===== src/rtl/coin_payer.sv =====
// coin_payer: pays an amount in dimes/nickels on the coin bus, then waits for dispense and reports status
module coin_payer #(
  parameter int AMT_W    = 4,
  parameter int COIN_GAP = 0,
  parameter int TIMEOUT  = 8
) (
  input  logic             clk,
  input  logic             reset,
  input  logic             start,
  input  logic [AMT_W-1:0] amount,
  input  logic             abort,
  input  logic             dispense,
  output logic [1:0]       coin,
  output logic             busy,
  output logic             done,
  output logic [1:0]       status,
  output logic [AMT_W-1:0] coins_sent
);
  localparam int CW = $clog2(TIMEOUT + 16) + 1;
  typedef enum logic [2:0] {IDLE, PAY, GAP, WAIT, DONE} state_t;
  state_t           state, state_nxt;
  logic [AMT_W-1:0] rem, rem_pay, rem_nxt, sent_base, sent_nxt;
  logic [CW-1:0]    cnt, cnt_nxt;
  logic [1:0]       status_nxt, coin_nxt;
  logic             pay_go;
  always_comb begin
    state_nxt  = state;
    rem_pay    = rem;
    cnt_nxt    = cnt;
    status_nxt = status;
    pay_go     = 1'b0;
    case (state)
      IDLE: if (start) begin
        rem_pay    = amount;
        status_nxt = 2'b00;
        state_nxt  = amount == '0 ? DONE : PAY;
        pay_go     = amount != '0;
      end
      PAY: begin
        if (abort) begin
          state_nxt  = DONE;
          status_nxt = 2'b11;
        end else if (dispense) begin
          state_nxt  = DONE;
          status_nxt = 2'b10;
        end else if (rem == '0) begin
          state_nxt = WAIT;
          cnt_nxt   = '0;
        end else if (COIN_GAP == 0) begin
          pay_go = 1'b1;
        end else begin
          state_nxt = GAP;
          cnt_nxt   = '0;
        end
      end
      GAP: begin
        if (abort) begin
          state_nxt  = DONE;
          status_nxt = 2'b11;
        end else if (dispense) begin
          state_nxt  = DONE;
          status_nxt = 2'b10;
        end else if (cnt == CW'(COIN_GAP - 1)) begin
          state_nxt = PAY;
          pay_go    = 1'b1;
        end else begin
          cnt_nxt = cnt + 1'b1;
        end
      end
      WAIT: begin
        if (abort) begin
          state_nxt  = DONE;
          status_nxt = 2'b11;
        end else if (dispense) begin
          state_nxt  = DONE;
          status_nxt = 2'b00;
        end else if (cnt == CW'(TIMEOUT - 1)) begin
          state_nxt  = DONE;
          status_nxt = 2'b01;
        end else begin
          cnt_nxt = cnt + 1'b1;
        end
      end
      DONE:    state_nxt = IDLE;
      default: state_nxt = IDLE;
    endcase
  end
  // rem holds the amount still unpaid after the coin currently on the bus
  assign coin_nxt  = pay_go ? (rem_pay >= AMT_W'(2) ? 2'b10 : 2'b01) : 2'b00;
  assign rem_nxt   = rem_pay - AMT_W'(coin_nxt);
  assign sent_base = (state == IDLE && start) ? '0 : coins_sent;
  assign sent_nxt  = (pay_go && !(&sent_base)) ? sent_base + 1'b1 : sent_base;
  always_ff @(posedge clk or negedge reset) begin
    if (!reset) begin
      state      <= IDLE;
      rem        <= '0;
      cnt        <= '0;
      coin       <= 2'b00;
      busy       <= 1'b0;
      done       <= 1'b0;
      status     <= 2'b00;
      coins_sent <= '0;
    end else begin
      state      <= state_nxt;
      rem        <= rem_nxt;
      cnt        <= cnt_nxt;
      coin       <= coin_nxt;
      busy       <= state_nxt == PAY || state_nxt == GAP || state_nxt == WAIT;
      done       <= state_nxt == DONE;
      status     <= status_nxt;
      coins_sent <= sent_nxt;
    end
  end
endmodule


===== config.mk =====
export PLATFORM = asap7
export DESIGN_NAME = coin_payer
export DESIGN_NICKNAME = d
export VERILOG_FILES = /design/src/rtl/coin_payer.sv
export SDC_FILE = /design/constraint.sdc
export NUM_CORES = 1
export LEC_CHECK = 0
export BUFFER_PORTS_ARGS = -buffer_cell BUFx2_ASAP7_75t_R
export CORE_UTILIZATION = 45
export CORNER = BC
export DETAILED_ROUTE_END_ITERATION = 8
export GPL_TIMING_DRIVEN = 0
export PLACE_DENSITY = 0.63
export SETUP_SLACK_MARGIN = 50.0
export SLEW_MARGIN = 20
export SYNTH_ARGS = -nofsm -noshare
export SYNTH_HDL_FRONTEND = slang
export SYNTH_SLANG_ARGS = --single-unit

===== constraint.sdc =====
# times in ps, capacitances in fF
create_clock -name clk -period 310 [get_ports clk]
set_input_delay 46.5 -clock clk [delete_from_list [all_inputs] [get_ports clk]]
set_output_delay 46.5 -clock clk [all_outputs]
set_load 3 [all_outputs]

* After elaboration in Yosys (flattened, before gate mapping)
Cells that the tools add are included.
** Cells by class
- $lt $le $gt $ge :: 1
- Eq/ne operators :: 21
- Mux-type cells :: 43
- $add $sub $neg :: 3
- Reduce and logical (&&, ||, !) cells :: 15
** Operators with widths (count)
- two-way mux 6 bit :: 9
- two-way mux 3 bit :: 11
- inequality test 2 bit (second input constant) :: 10
- one-hot mux 6 bit (3 select lines) :: 1
- two-way mux 2 bit :: 8
- two-way mux 4 bit :: 4
- == test 3 x 2 -> 1 bit (second input constant) :: 4
- one-hot mux 3 bit (4 select lines) :: 1
- AND reduction 10 bit :: 1
- logical NOT 4 bit :: 2
- AND reduction 4 bit :: 2
- two-way mux 1 bit :: 7
- adder 6 x 1 -> 6 bit (second input constant) :: 1
- == test 3 x 1 -> 1 bit (second input constant) :: 2
- == test 6 x 3 -> 1 bit (second input constant) :: 1
- == test 6 bit (second input constant) :: 1
- one-hot mux 2 bit (3 select lines) :: 1
- nonzero test 3 bit :: 2
- adder 4 x 1 -> 4 bit (second input constant) :: 1
- >= comparator 4 x 2 -> 1 bit (second input constant) :: 1
- inequality test 4 bit (second input constant) :: 1
- nonzero test 4 bit :: 1
- subtractor 4 x 2 -> 4 bit :: 1
- == test 3 bit (second input constant) :: 1
- 7 further kinds :: 9
** Storage, ports and cells
- Output and inout port bits :: 10
- Register bits :: 23
- Word-level logic and storage cells :: 91
- Bits of input ports :: 9

* Logic depth before layout (Yosys ltp)
Gate-level depths: netlist of run 1.
- Depth in word-level cells :: 8
- Mapped depth :: 7
- Depth with buffers taken out :: 5

* Worst setup path after synthesis of run 1
Ideal clock, no wire load.
- Path kind :: register to register
- From :: register cnt[1]
- To :: register cnt[2]
- Setup slack :: 85.4 ps
- Cell stages (with the launch flop) :: 7
- Arrival time :: 209.9 ps
- Clock period less this slack :: 224.6 ps
- Setup time :: 14.7 ps
- Cell sequence :: DFFASRHQNx1 > OR5x1 > OR5x1 > OA211x2 > BUFx3 > NAND2x2 > OA22x2
** On the way
- Longest elaborated chain between the ends :: 5
- Elaborated cells between the ends (all ways) :: 13
- Those cells by class :: add/sub: 1; eq/ne: 4; mux: 7; reduce/logical: 1
** Ends and longest elaborated chain
- start: declaration :: line 23 : logic [CW-1:0] cnt, cnt_nxt;
- start signal: assignment :: line 106 : cnt <= cnt_nxt;
- adder 6 x 1 -> 6 bit :: line 67, 81
- two-way mux 6 bit (on tied branches) :: line 77, 63
- two-way mux 6 bit (on tied branches) :: line 74, 60
- two-way mux 6 bit (on tied branches) :: line 71, 57
- one-hot mux 6 bit (3 select lines) :: line 32 : case (state)
Parallel ways exist; a longest one is shown, timed or not. The select of a mux whose other input is x is not followed.
A chain may end at the register's enable or synchronous reset.

* Worst setup path in the final report of run 1
Ends and elaborated chain as after synthesis.

==> results.sh, run 1 <==
export IMPL_grt_total_usage=0.0632
export IMPL_synth_warnings=1
export IMPL_num_rows=25
export IMPL_initial_core_util=0.461
export IMPL_crit_type="flip-flop to flip-flop"
export IMPL_cts_resized=0
export IMPL_ys_flop_type="DFFASRHQNx1"
export IMPL_ys_seq_area_frac=0.390
export IMPL_async_flop_share=1.00
export IMPL_final_common_cell="INVx1"
export IMPL_num_vias=1524
export IMPL_seqPwrFrac=0.334
export IMPL_drt_m2_wl_um=147
export IMPL_port_buffers=18
export IMPL_syn_avg_cell_area_um2=0.135
export IMPL_first_iter_violations=50
export IMPL_fin_worst_skew_ps=3.14
export IMPL_fin_crit_ps=240
export IMPL_remaining_drc_errors=0
export IMPL_ios=19
export IMPL_reg2reg_slack_ps=70
export IMPL_ant_nets=0
export IMPL_tns_ps=0
export IMPL_syn_inst=158
export IMPL_numCtsBuffers=3
export IMPL_hold_path_class="primary input to asynchronous set/reset pin"
export IMPL_final_max_slew_viol_count=0
export IMPL_wl_um=379
export IMPL_comb_power_share=0.560
export IMPL_dieWidth_um=8.89
export IMPL_min_period_over_period=0.776
export IMPL_fmax_ghz=4.16
export IMPL_switching_share=0.433
export IMPL_post_cts_repair_setup_buffers=0
export IMPL_dr_wl_m4_um=35
export IMPL_fin_area_um2=25.4
export IMPL_synth_top_area_frac=0.390
export IMPL_worstReg2RegStart="cnt[1]$_DFFE_PN0P_"
export IMPL_clock_tree_root_cell="BUFx2"
export IMPL_grt_max_degree=23
export IMPL_switching_power_mw=0.252
export IMPL_grt_pass1_wl_um=644
export IMPL_via_per_inst=6.07
export IMPL_clkPwrFrac=0.106
export IMPL_postCtsHoldBufs=0
export IMPL_fin_nets=211
export IMPL_area_growth_synth_to_final_pct=19.1
export IMPL_cap_violations=0
export IMPL_die_h_um=8.89
export IMPL_yosys_top_cells_area="DFFASRHQNx1 (39%), NAND2x1 (5.3%), INVx1 (4.9%)"
export IMPL_rsz0062_at_grt="false"
export IMPL_layout_common_cells="INVx1 (24), BUFx2 (22), DFFASRHQNx1 (22), TIEHIx1 (22), NAND2x1 (13)"
export IMPL_endpoint_kind="flip-flop"
export IMPL_arrival_ps=266
export IMPL_cp_required_ps=336
export IMPL_vdd_ir_drop_max_mv=3.40
export IMPL_dr_wl_m3_um=185
export IMPL_cp_max_fo=8
export IMPL_place_hpwl_um=288
export IMPL_core_area_um2=46.3
export IMPL_ys_ff_latch=22
export IMPL_worstRegToRegCells=6
export IMPL_cts_num_sinks=22
export IMPL_die_area_um2=79.0
export IMPL_setup_viol=0
export IMPL_dr_pass1_iters=3
export IMPL_cts_max_level=1
export IMPL_drive_gt1_frac=0.294
export IMPL_synth_distinct_cells=40
export IMPL_grt_pass1_vias=1434
export IMPL_syn_area_um2=21.4
export IMPL_p_leak_nw=12.7
export IMPL_power_density_mw_per_mm2=22900
export IMPL_gp_congestion=0.492
export IMPL_cts_max_path_buffers=2
export IMPL_worstMarginPinSlew_ps=69.8
export IMPL_hold_viol=0
export IMPL_wl_per_cell_um=1.51
export IMPL_clkTransAtPathRegs_ps=28
export IMPL_power_internal_mw=0.330
export IMPL_maxUsedRoutingLayer="M5"
export IMPL_yosys_area_top_type="DFFASRHQNx1"
export IMPL_r2r_end="cnt[2]$_DFFE_PN0P_"
export IMPL_postPlaceCellArea_um2=25.0
export IMPL_antenna_cells=0
export IMPL_slew_headroom=0.782
export IMPL_clk_latency_ps=36
export IMPL_num_fill_cells=271
export IMPL_overflow=0
export IMPL_run_status="completed"
export IMPL_cp_start_kind="flip-flop"
export IMPL_cts_tree="done"
## cell usage after synthesis (2+ instances only)
library cell,number
OA211x2,3
NOR2x1,6
AND3x1,8
OR3x1,6
OA21x2,2
INVx1,24
AO22x1,2
AND2x2,7
NAND3x1,2
AOI211x1,2
AOI21x1,3
BUFx3,4
NAND2x1,13
OR2x2,6
DFFASRHQNx1,22
AND4x1,5
OA22x2,3
AO21x1,11
OR5x1,2
OR4x1,3
NOR3x1,3
OAI22x1,3
## critical path: stages, from the launching register on
cell and delay [ps]:
DFFASRHQNx1 61, OR5x1 43, OR5x1 40, OA211x2 29, BUFx3 19, NAND2x2 16
OA22x2 21
## worst max-delay path by stage
| stage | startpoint | end | slack [ps] | depth (start not counted) |
|---|---|---|---|---|
| 5_1_grt | cnt[1]$_DFFE_PN0P_ | rem[3]$_DFF_PN0_ | 61 | 6 |
| 3_3_place_gp | cnt[1]$_DFFE_PN0P_ | cnt[2]$_DFFE_PN0P_ | 74 | 6 |
| 6_report | cnt[1]$_DFFE_PN0P_ | cnt[2]$_DFFE_PN0P_ | 70 | 6 |
| 2_1_floorplan | cnt[1]$_DFFE_PN0P_ | cnt[2]$_DFFE_PN0P_ | 85 | 6 |
| 3_5_place_dp | cnt[3]$_DFFE_PN0P_ | cnt[2]$_DFFE_PN0P_ | 73 | 6 |
| 4_1_cts | cnt[1]$_DFFE_PN0P_ | rem[3]$_DFF_PN0_ | 70 | 6 |
## final cells by class
type / instances / area (um^2) / area share
Tie cell: 22 / 0.962 / 0.0378
Clock buffer: 4 / 0.394 / 0.0155
Timing Repair Buffer: 18 / 1.31 / 0.0516
Multi-Input combinational cell: 102 / 11.0 / 0.433
Tap cell: 50 / 1.46 / 0.0573
Buffer: 8 / 0.860 / 0.0338
Sequential cell: 22 / 8.34 / 0.328
Inverter: 25 / 1.11 / 0.0436
## layer usage
layer	up-vias	global-route usage
M4	13	0.0201
M7	-	0
M3	73	0.127
M5	0	0.0166
M6	0	0
M1	599	-
M2	839	0.143
## power groups by stage
stage / registers (mW) / clock network (mW) / logic, mW
6_report: 0.194 / 0.0619 / 0.326
5_1_grt: 0.197 / 0.0662 / 0.342
2_1_floorplan: 0.193 / 0 / 0.276
3_5_place_dp: 0.198 / 0 / 0.326
3_3_place_gp: 0.197 / 0 / 0.323
4_1_cts: 0.194 / 0.0638 / 0.328
## per-stage QoR
stage	setup WS, ps	utilization	std cells	hold WS, ps	power (mW)
floorplan	85.4	-	179	29.6	0.470
CTS	70.1	0.550	251	16.3	0.586
detailed placement	72.7	0.541	247	43.9	0.524
finish	69.6	0.550	251	16.4	0.582
global route	61.4	0.550	251	15.7	0.605
global placement	74.2	0.541	247	43.0	0.520
## cell families (layout without fill, tap and decap cells)
| logic type | count (synthesis) | count (layout) | synth area share |
|---|---|---|---|
| adders and majority gates | 1 | 1 | 0.00614 |
| AOI/OAI and AO/OA | 35 | 35 | 0.200 |
| xor gates and xnor gates | 2 | 2 | 0.0164 |
| and+or+nand+nor | 64 | 64 | 0.293 |
| other | 1 | 22 | 0.00205 |
| buffers and inverters | 33 | 55 | 0.0922 |
| DFF | 22 | 22 | 0.390 |
## flip-flops by register name (all words and copies together), names as in the netlist
name / cells
done: 1
rem: 4
coins_sent: 4
status: 2
cnt: 6
busy: 1
state: 2
coin: 2
(Power assumes the default switching activity.)
==> inputs of run 2 (changes only) <==
Settings changed: PLACE_DENSITY 0.63 to 0.65.
Clock period 310 ps to 220 ps, I/O delays scaled along.
==> run 2 against run 1 <==
Design area rose by 8.8%. Die area unchanged. Global-route usage increased by 0.39 points. Register-to-register slack lost 58 ps. Core utilization up 4.9 points. Sequential share of layout area is 2.7 points lower.
==> results.sh, run 2 (synthesized netlist as in run 1, its figures left out) <==
export IMPL_clk_latency_ps=36
export IMPL_run_status="completed"
export IMPL_overflow=0
export IMPL_fin_nets=230
export IMPL_fin_cells=270
export IMPL_core_area_um2=46.3
export IMPL_numCtsBuffers=3
export IMPL_wl_um=412
export IMPL_cts_num_sinks=22
export IMPL_die_h_um=8.89
export IMPL_dr_pass1_iters=2
export IMPL_clock_tree_root_cell="BUFx2"
export IMPL_clkPwrFrac=0.096
export IMPL_fin_ws_ps=11.1
export IMPL_grt_pass1_vias=1482
export IMPL_power_internal_mw=0.522
export IMPL_ios=19
export IMPL_seqPwrFrac=0.291
export IMPL_grt_pass1_wl_um=678
export IMPL_die_area_um2=79.0
export IMPL_post_place_cells=247
export IMPL_first_iter_violations=27
export IMPL_final_max_slew_viol_count=0
export IMPL_place_hpwl_um=295
export IMPL_remaining_drc_errors=0
export IMPL_power_density_mw_per_mm2=32500
export IMPL_setup_viol=0
export IMPL_switching_power_mw=0.378
export IMPL_rsz0062_at_grt="true"
export IMPL_grt_busiest_layer="M2"
export IMPL_regArea_um2=8.34
export IMPL_vdd_ir_drop_max_mv=5.32
export IMPL_min_period_over_period=0.950
export IMPL_drive_gt1_frac=0.391
export IMPL_initial_core_util=0.461
export IMPL_ant_nets=0
export IMPL_cts_max_path_buffers=2
export IMPL_fin_crit_ps=209
export IMPL_grt_util_m2=0.158
export IMPL_endpoint_kind="flip-flop"
export IMPL_layout_common_cells="DFFASRHQNx1 (22), TIEHIx1 (22), INVx1 (21), BUFx2 (21), BUFx3 (19)"
export IMPL_p_leak_nw=15.6
export IMPL_cap_violations=0
export IMPL_worstRegToRegCells=6
export IMPL_num_vias=1663
export IMPL_crit_end="cnt[2]$_DFFE_PN0P_"
export IMPL_grtUsagem3=0.133
export IMPL_final_util=0.598
export IMPL_switching_share=0.421
export IMPL_dieWidth_um=8.89
export IMPL_wl_per_cell_um=1.53
export IMPL_startpoint="cnt[2]$_DFFE_PN0P_"
export IMPL_crit_type="flip-flop to flip-flop"
export IMPL_cp_required_ps=245
export IMPL_multi_input_area_um2=11.2
export IMPL_arrival_ps=234
export IMPL_comb_power_share=0.613
export IMPL_gp_congestion=0.505
export IMPL_num_rows=25
export IMPL_reg2reg_slack_ps=11
export IMPL_postPlaceCellArea_um2=25.2
export IMPL_r2r_end="cnt[2]$_DFFE_PN0P_"
export IMPL_cts_tree="done"
export IMPL_worstMarginPinSlew_ps=75.1
export IMPL_num_fill_cells=259
export IMPL_grt_max_degree=23
export IMPL_cp_start_kind="flip-flop"
export IMPL_via_per_inst=6.16
export IMPL_fin_worst_skew_ps=3.53
export IMPL_clkTransAtPathRegs_ps=27
export IMPL_largest_register="cnt"
export IMPL_cts_max_level=1
export IMPL_antenna_cells=0
export IMPL_fmax_ghz=4.79
export IMPL_fin_area_um2=27.7
export IMPL_hold_path_class="primary input to asynchronous set/reset pin"
export IMPL_dpl_worst_slack_ps=-10.6
export IMPL_slew_headroom=0.765
export IMPL_largest_reg_flops=6
export IMPL_worstReg2RegStart="cnt[2]$_DFFE_PN0P_"
export IMPL_reg_top3="cnt x6, coins_sent x4, rem x4"
export IMPL_cp_max_fo=8
export IMPL_area_growth_synth_to_final_pct=29.6
export IMPL_grt_total_usage=0.0672
export IMPL_hold_viol=0
export IMPL_port_buffers=18
export IMPL_use_m4=0.0164
run 2: cell types whose count changed in the layout (fill, tap and decap cells not counted), sizes merged:
| cell | change |
|---|---|
| BUF | +19 |
run 2: worst min path at each step:
stage | slack [ps] | start | end | depth (start not counted)
floorplan | 16 | reset | busy$_DFF_PN0_ | 0
global placement | 43 | coins_sent[3]$_DFF_PN0_ | coins_sent[3]$_DFF_PN0_ | 1
detailed placement | 43 | coins_sent[3]$_DFF_PN0_ | coins_sent[3]$_DFF_PN0_ | 1
CTS | 3 | reset | status[0]$_DFFE_PN0P_ | 1
global route | 2 | reset | status[0]$_DFFE_PN0P_ | 1
finish | 3 | reset | status[0]$_DFFE_PN0P_ | 1
run 2: critical path, cell delays in order, from the launching register on:
cell	delay (ps)
DFFASRHQNx1	50
OR5x1	36
OR5x1	33
OA211x2	30
BUFx6f	16
NAND2x2	12
OA22x2	20
run 2: final cells by class:
class | instances | share of cell area
buffer | 8 | 0.0353
clock buffer | 4 | 0.0142
inverter | 25 | 0.0416
multi-input combinational | 102 | 0.406
sequential | 22 | 0.301
tap | 50 | 0.0527
tie | 22 | 0.0348
timing repair buffer | 37 | 0.114
run 2: timing repair:
action,4_1_cts,5_1_grt
endpoints found under the hold margin,0,0
gates resized for setup,3,9
setup endpoints to repair,21,23
setup buffers,12,7
hold buffers,0,0
pin swaps,14,7
run 2: power by group through the flow:
stage	logic [mW]	registers [mW]	clock network (mW)
2_1_floorplan	0.393	0.272	0
3_3_place_gp	0.458	0.277	0
3_5_place_dp	0.463	0.279	0
4_1_cts	0.517	0.263	0.0896
5_1_grt	0.575	0.266	0.0940
6_report	0.552	0.262	0.0862
run 2: per-layer routing:
metal / up-vias / routed length (um)
M7: - / 0
M6: 0 / 0
M5: 0 / 10
M4: 11 / 40
M3: 115 / 207
M2: 901 / 153
M1: 636 / -
run 2: metrics by stage:
| stage | TNS [ps] | power, mW | hold slack (ps) |
|---|---|---|---|
| 2_1_floorplan | 0 | 0.665 | 16.1 |
| 3_3_place_gp | -31.2 | 0.735 | 43.0 |
| 3_5_place_dp | -39.7 | 0.742 | 43.1 |
| 4_1_cts | 0 | 0.869 | 3.43 |
| 5_1_grt | 0 | 0.935 | 2.21 |
| 6_report | 0 | 0.900 | 3.00 |
==> inputs of run 3 (changes only) <==
Settings changed: CORE_MARGIN set to 0.5, CORE_UTILIZATION 45 to 52, PLACE_DENSITY 0.65 to 0.74.
==> run 3 against run 2 <==
Power increased by 2.6%. Critical endpoint is now rem[3]$_DFF_PN0_. Sequential power about the same. Cell count decreased by 0.37%. Non-clock buffer count increased by 3. Critical path type unchanged.
==> results.sh, run 3 (synthesized netlist as in run 1, its figures left out) <==
export IMPL_slowest_stage="DFFASRHQNx1"
export IMPL_gp_congestion=0.520
export IMPL_numCtsBuffers=3
export IMPL_num_fill_cells=210
export IMPL_postCtsHoldBufs=0
export IMPL_cts_max_level=1
export IMPL_drt_m2_wl_um=143
export IMPL_final_util=0.709
export IMPL_largest_reg_flops=6
export IMPL_area_growth_synth_to_final_pct=30.2
export IMPL_final_max_slew_viol_count=0
export IMPL_core_area_um2=39.2
export IMPL_hold_viol=0
export IMPL_antenna_cells=0
export IMPL_grt_pass1_wl_um=654
export IMPL_reg_top3="cnt x6, coins_sent x4, rem x4"
export IMPL_power_density_mw_per_mm2=33200
export IMPL_regArea_um2=8.34
export IMPL_dieWidth_um=7.41
export IMPL_run_status="completed"
export IMPL_fin_cells=269
export IMPL_grt_max_degree=23
export IMPL_initial_core_util=0.544
export IMPL_dr_pass1_iters=2
export IMPL_clock_tree_root_cell="BUFx2"
export IMPL_cp_common_cell="OR5x1"
export IMPL_die_h_um=7.41
export IMPL_first_iter_violations=58
export IMPL_cp_required_ps=253
export IMPL_worstMarginPinSlew_ps=72.4
export IMPL_min_period_over_period=0.941
export IMPL_wl_um=386
export IMPL_fmax_ghz=4.83
export IMPL_multi_input_area_um2=11.2
export IMPL_crit_chain="OR5x1 > OR5x1 > AO21x1 > BUFx6f > AO22x2 > AO221x2"
export IMPL_port_buffers=18
export IMPL_cp_start_kind="flip-flop"
export IMPL_num_rows=23
export IMPL_endpoint_kind="flip-flop"
export IMPL_clkTransAtPathRegs_ps=29
export IMPL_fin_nets=233
export IMPL_drive_gt1_frac=0.395
export IMPL_slew_headroom=0.774
export IMPL_die_area_um2=54.9
export IMPL_slowest_delay_ps=46
export IMPL_remaining_drc_errors=0
export IMPL_via_per_inst=5.96
export IMPL_path_delay_family="simple AND/OR/NAND/NOR gates"
export IMPL_reg2reg_slack_ps=13
export IMPL_place_hpwl_um=280
export IMPL_fin_worst_skew_ps=3.86
export IMPL_fin_crit_ps=207
export IMPL_worstReg2RegStart="cnt[0]$_DFFE_PN0P_"
export IMPL_vdd_ir_drop_max_mv=11.1
export IMPL_tns_ps=0
export IMPL_dr_wl_m4_um=27
export IMPL_path_buf_inv=1
export IMPL_post_place_cells=243
export IMPL_p_leak_nw=15.9
export IMPL_largest_register="cnt"
export IMPL_dr_wl_m3_um=201
export IMPL_overflow=0
export IMPL_rsz0062_at_grt="true"
export IMPL_layout_common_cells="BUFx3 (23), DFFASRHQNx1 (22), TIEHIx1 (22), INVx1 (21), BUFx2 (21)"
export IMPL_hold_path_class="primary input to asynchronous set/reset pin"
export IMPL_final_common_cell="BUFx3"
export IMPL_num_vias=1602
export IMPL_clk_latency_ps=36
export IMPL_power_mw=0.923
export IMPL_cts_max_path_buffers=2
export IMPL_r2r_end="rem[3]$_DFF_PN0_"
export IMPL_grt_pass1_vias=1541
export IMPL_grt_total_usage=0.0989
export IMPL_wl_per_cell_um=1.43
export IMPL_worstRegToRegCells=6
export IMPL_cap_violations=0
export IMPL_crit_type="flip-flop to flip-flop"
export IMPL_ant_nets=0
export IMPL_cts_tree="done"
export IMPL_ios=19
export IMPL_cp_max_fo=8
export IMPL_cts_num_sinks=22
export IMPL_arrival_ps=240
export IMPL_setup_viol=0
[run 3: changes by cell type in the layout (fill, tap and decap cells not counted)]
cell / delta
INVx2: -1
BUFx4f: -1
AO22x1: +1
BUFx3: +4
AO22x2: -1
INVx3: +1
[run 3: power by group]
group | internal [mW] | switching, mW
clock | 0.0390 | 0.0467
sequential | 0.218 | 0.0443
combinational | 0.285 | 0.290
[run 3: worst max-delay path by stage]
stage | start | to | slack [ps] | depth (start not counted)
final | cnt[0]$_DFFE_PN0P_ | rem[3]$_DFF_PN0_ | 13 | 6
after floorplan | cnt[1]$_DFFE_PN0P_ | cnt[2]$_DFFE_PN0P_ | 0.4 | 6
after detailed placement | cnt[1]$_DFFE_PN0P_ | cnt[2]$_DFFE_PN0P_ | -11 | 6
after global placement | cnt[3]$_DFFE_PN0P_ | cnt[2]$_DFFE_PN0P_ | -10 | 6
after global routing | cnt[0]$_DFFE_PN0P_ | rem[3]$_DFF_PN0_ | 10 | 6
after CTS | cnt[0]$_DFFE_PN0P_ | rem[3]$_DFF_PN0_ | 14 | 6
[run 3: area by class of cell]
cell class	count	share of cell area
inverter	25	0.0420
buffer	8	0.0383
multi-input combinational	102	0.404
clock buffer	4	0.0142
timing repair buffer	40	0.119
sequential	22	0.300
tie	22	0.0346
tap	46	0.0482
[run 3: through the flow]
stage | area (um^2) | worst slack [ps] | hold slack, ps
5_1_grt | 27.8 | 9.52 | 1.73
4_1_cts | 27.0 | 14.3 | 3.54
3_5_place_dp | 25.0 | -11.0 | 43.7
6_report | 27.8 | 13.0 | 0.919
2_1_floorplan | 22.4 | 0.395 | 16.1
3_3_place_gp | 25.0 | -9.69 | 42.9
[run 3: metal layers]
metal	vias to the layer above	share of wire	GRT usage
M3	73	0.52	0.214
M7	-	0	0
M2	870	0.37	0.223
M5	0	0.036	0.0265
M1	643	-	-
M6	0	0	0
M4	16	0.070	0.0169
[run 3: repair_timing]
| item | CTS | global route |
|---|---|---|
| endpoints found under the setup margin | 21 | 22 |
| setup buffers | 13 | 9 |
| gates resized for setup | 10 | 2 |
| pin swaps | 17 | 8 |
[run 3: worst reg2reg max path, stage by stage, from the launching register on]
cell and delay (ps):
DFFASRHQNx1 46, OR5x1 37, OR5x1 33, AO21x1 20, BUFx6f 16, AO22x2 25, AO221x2 26
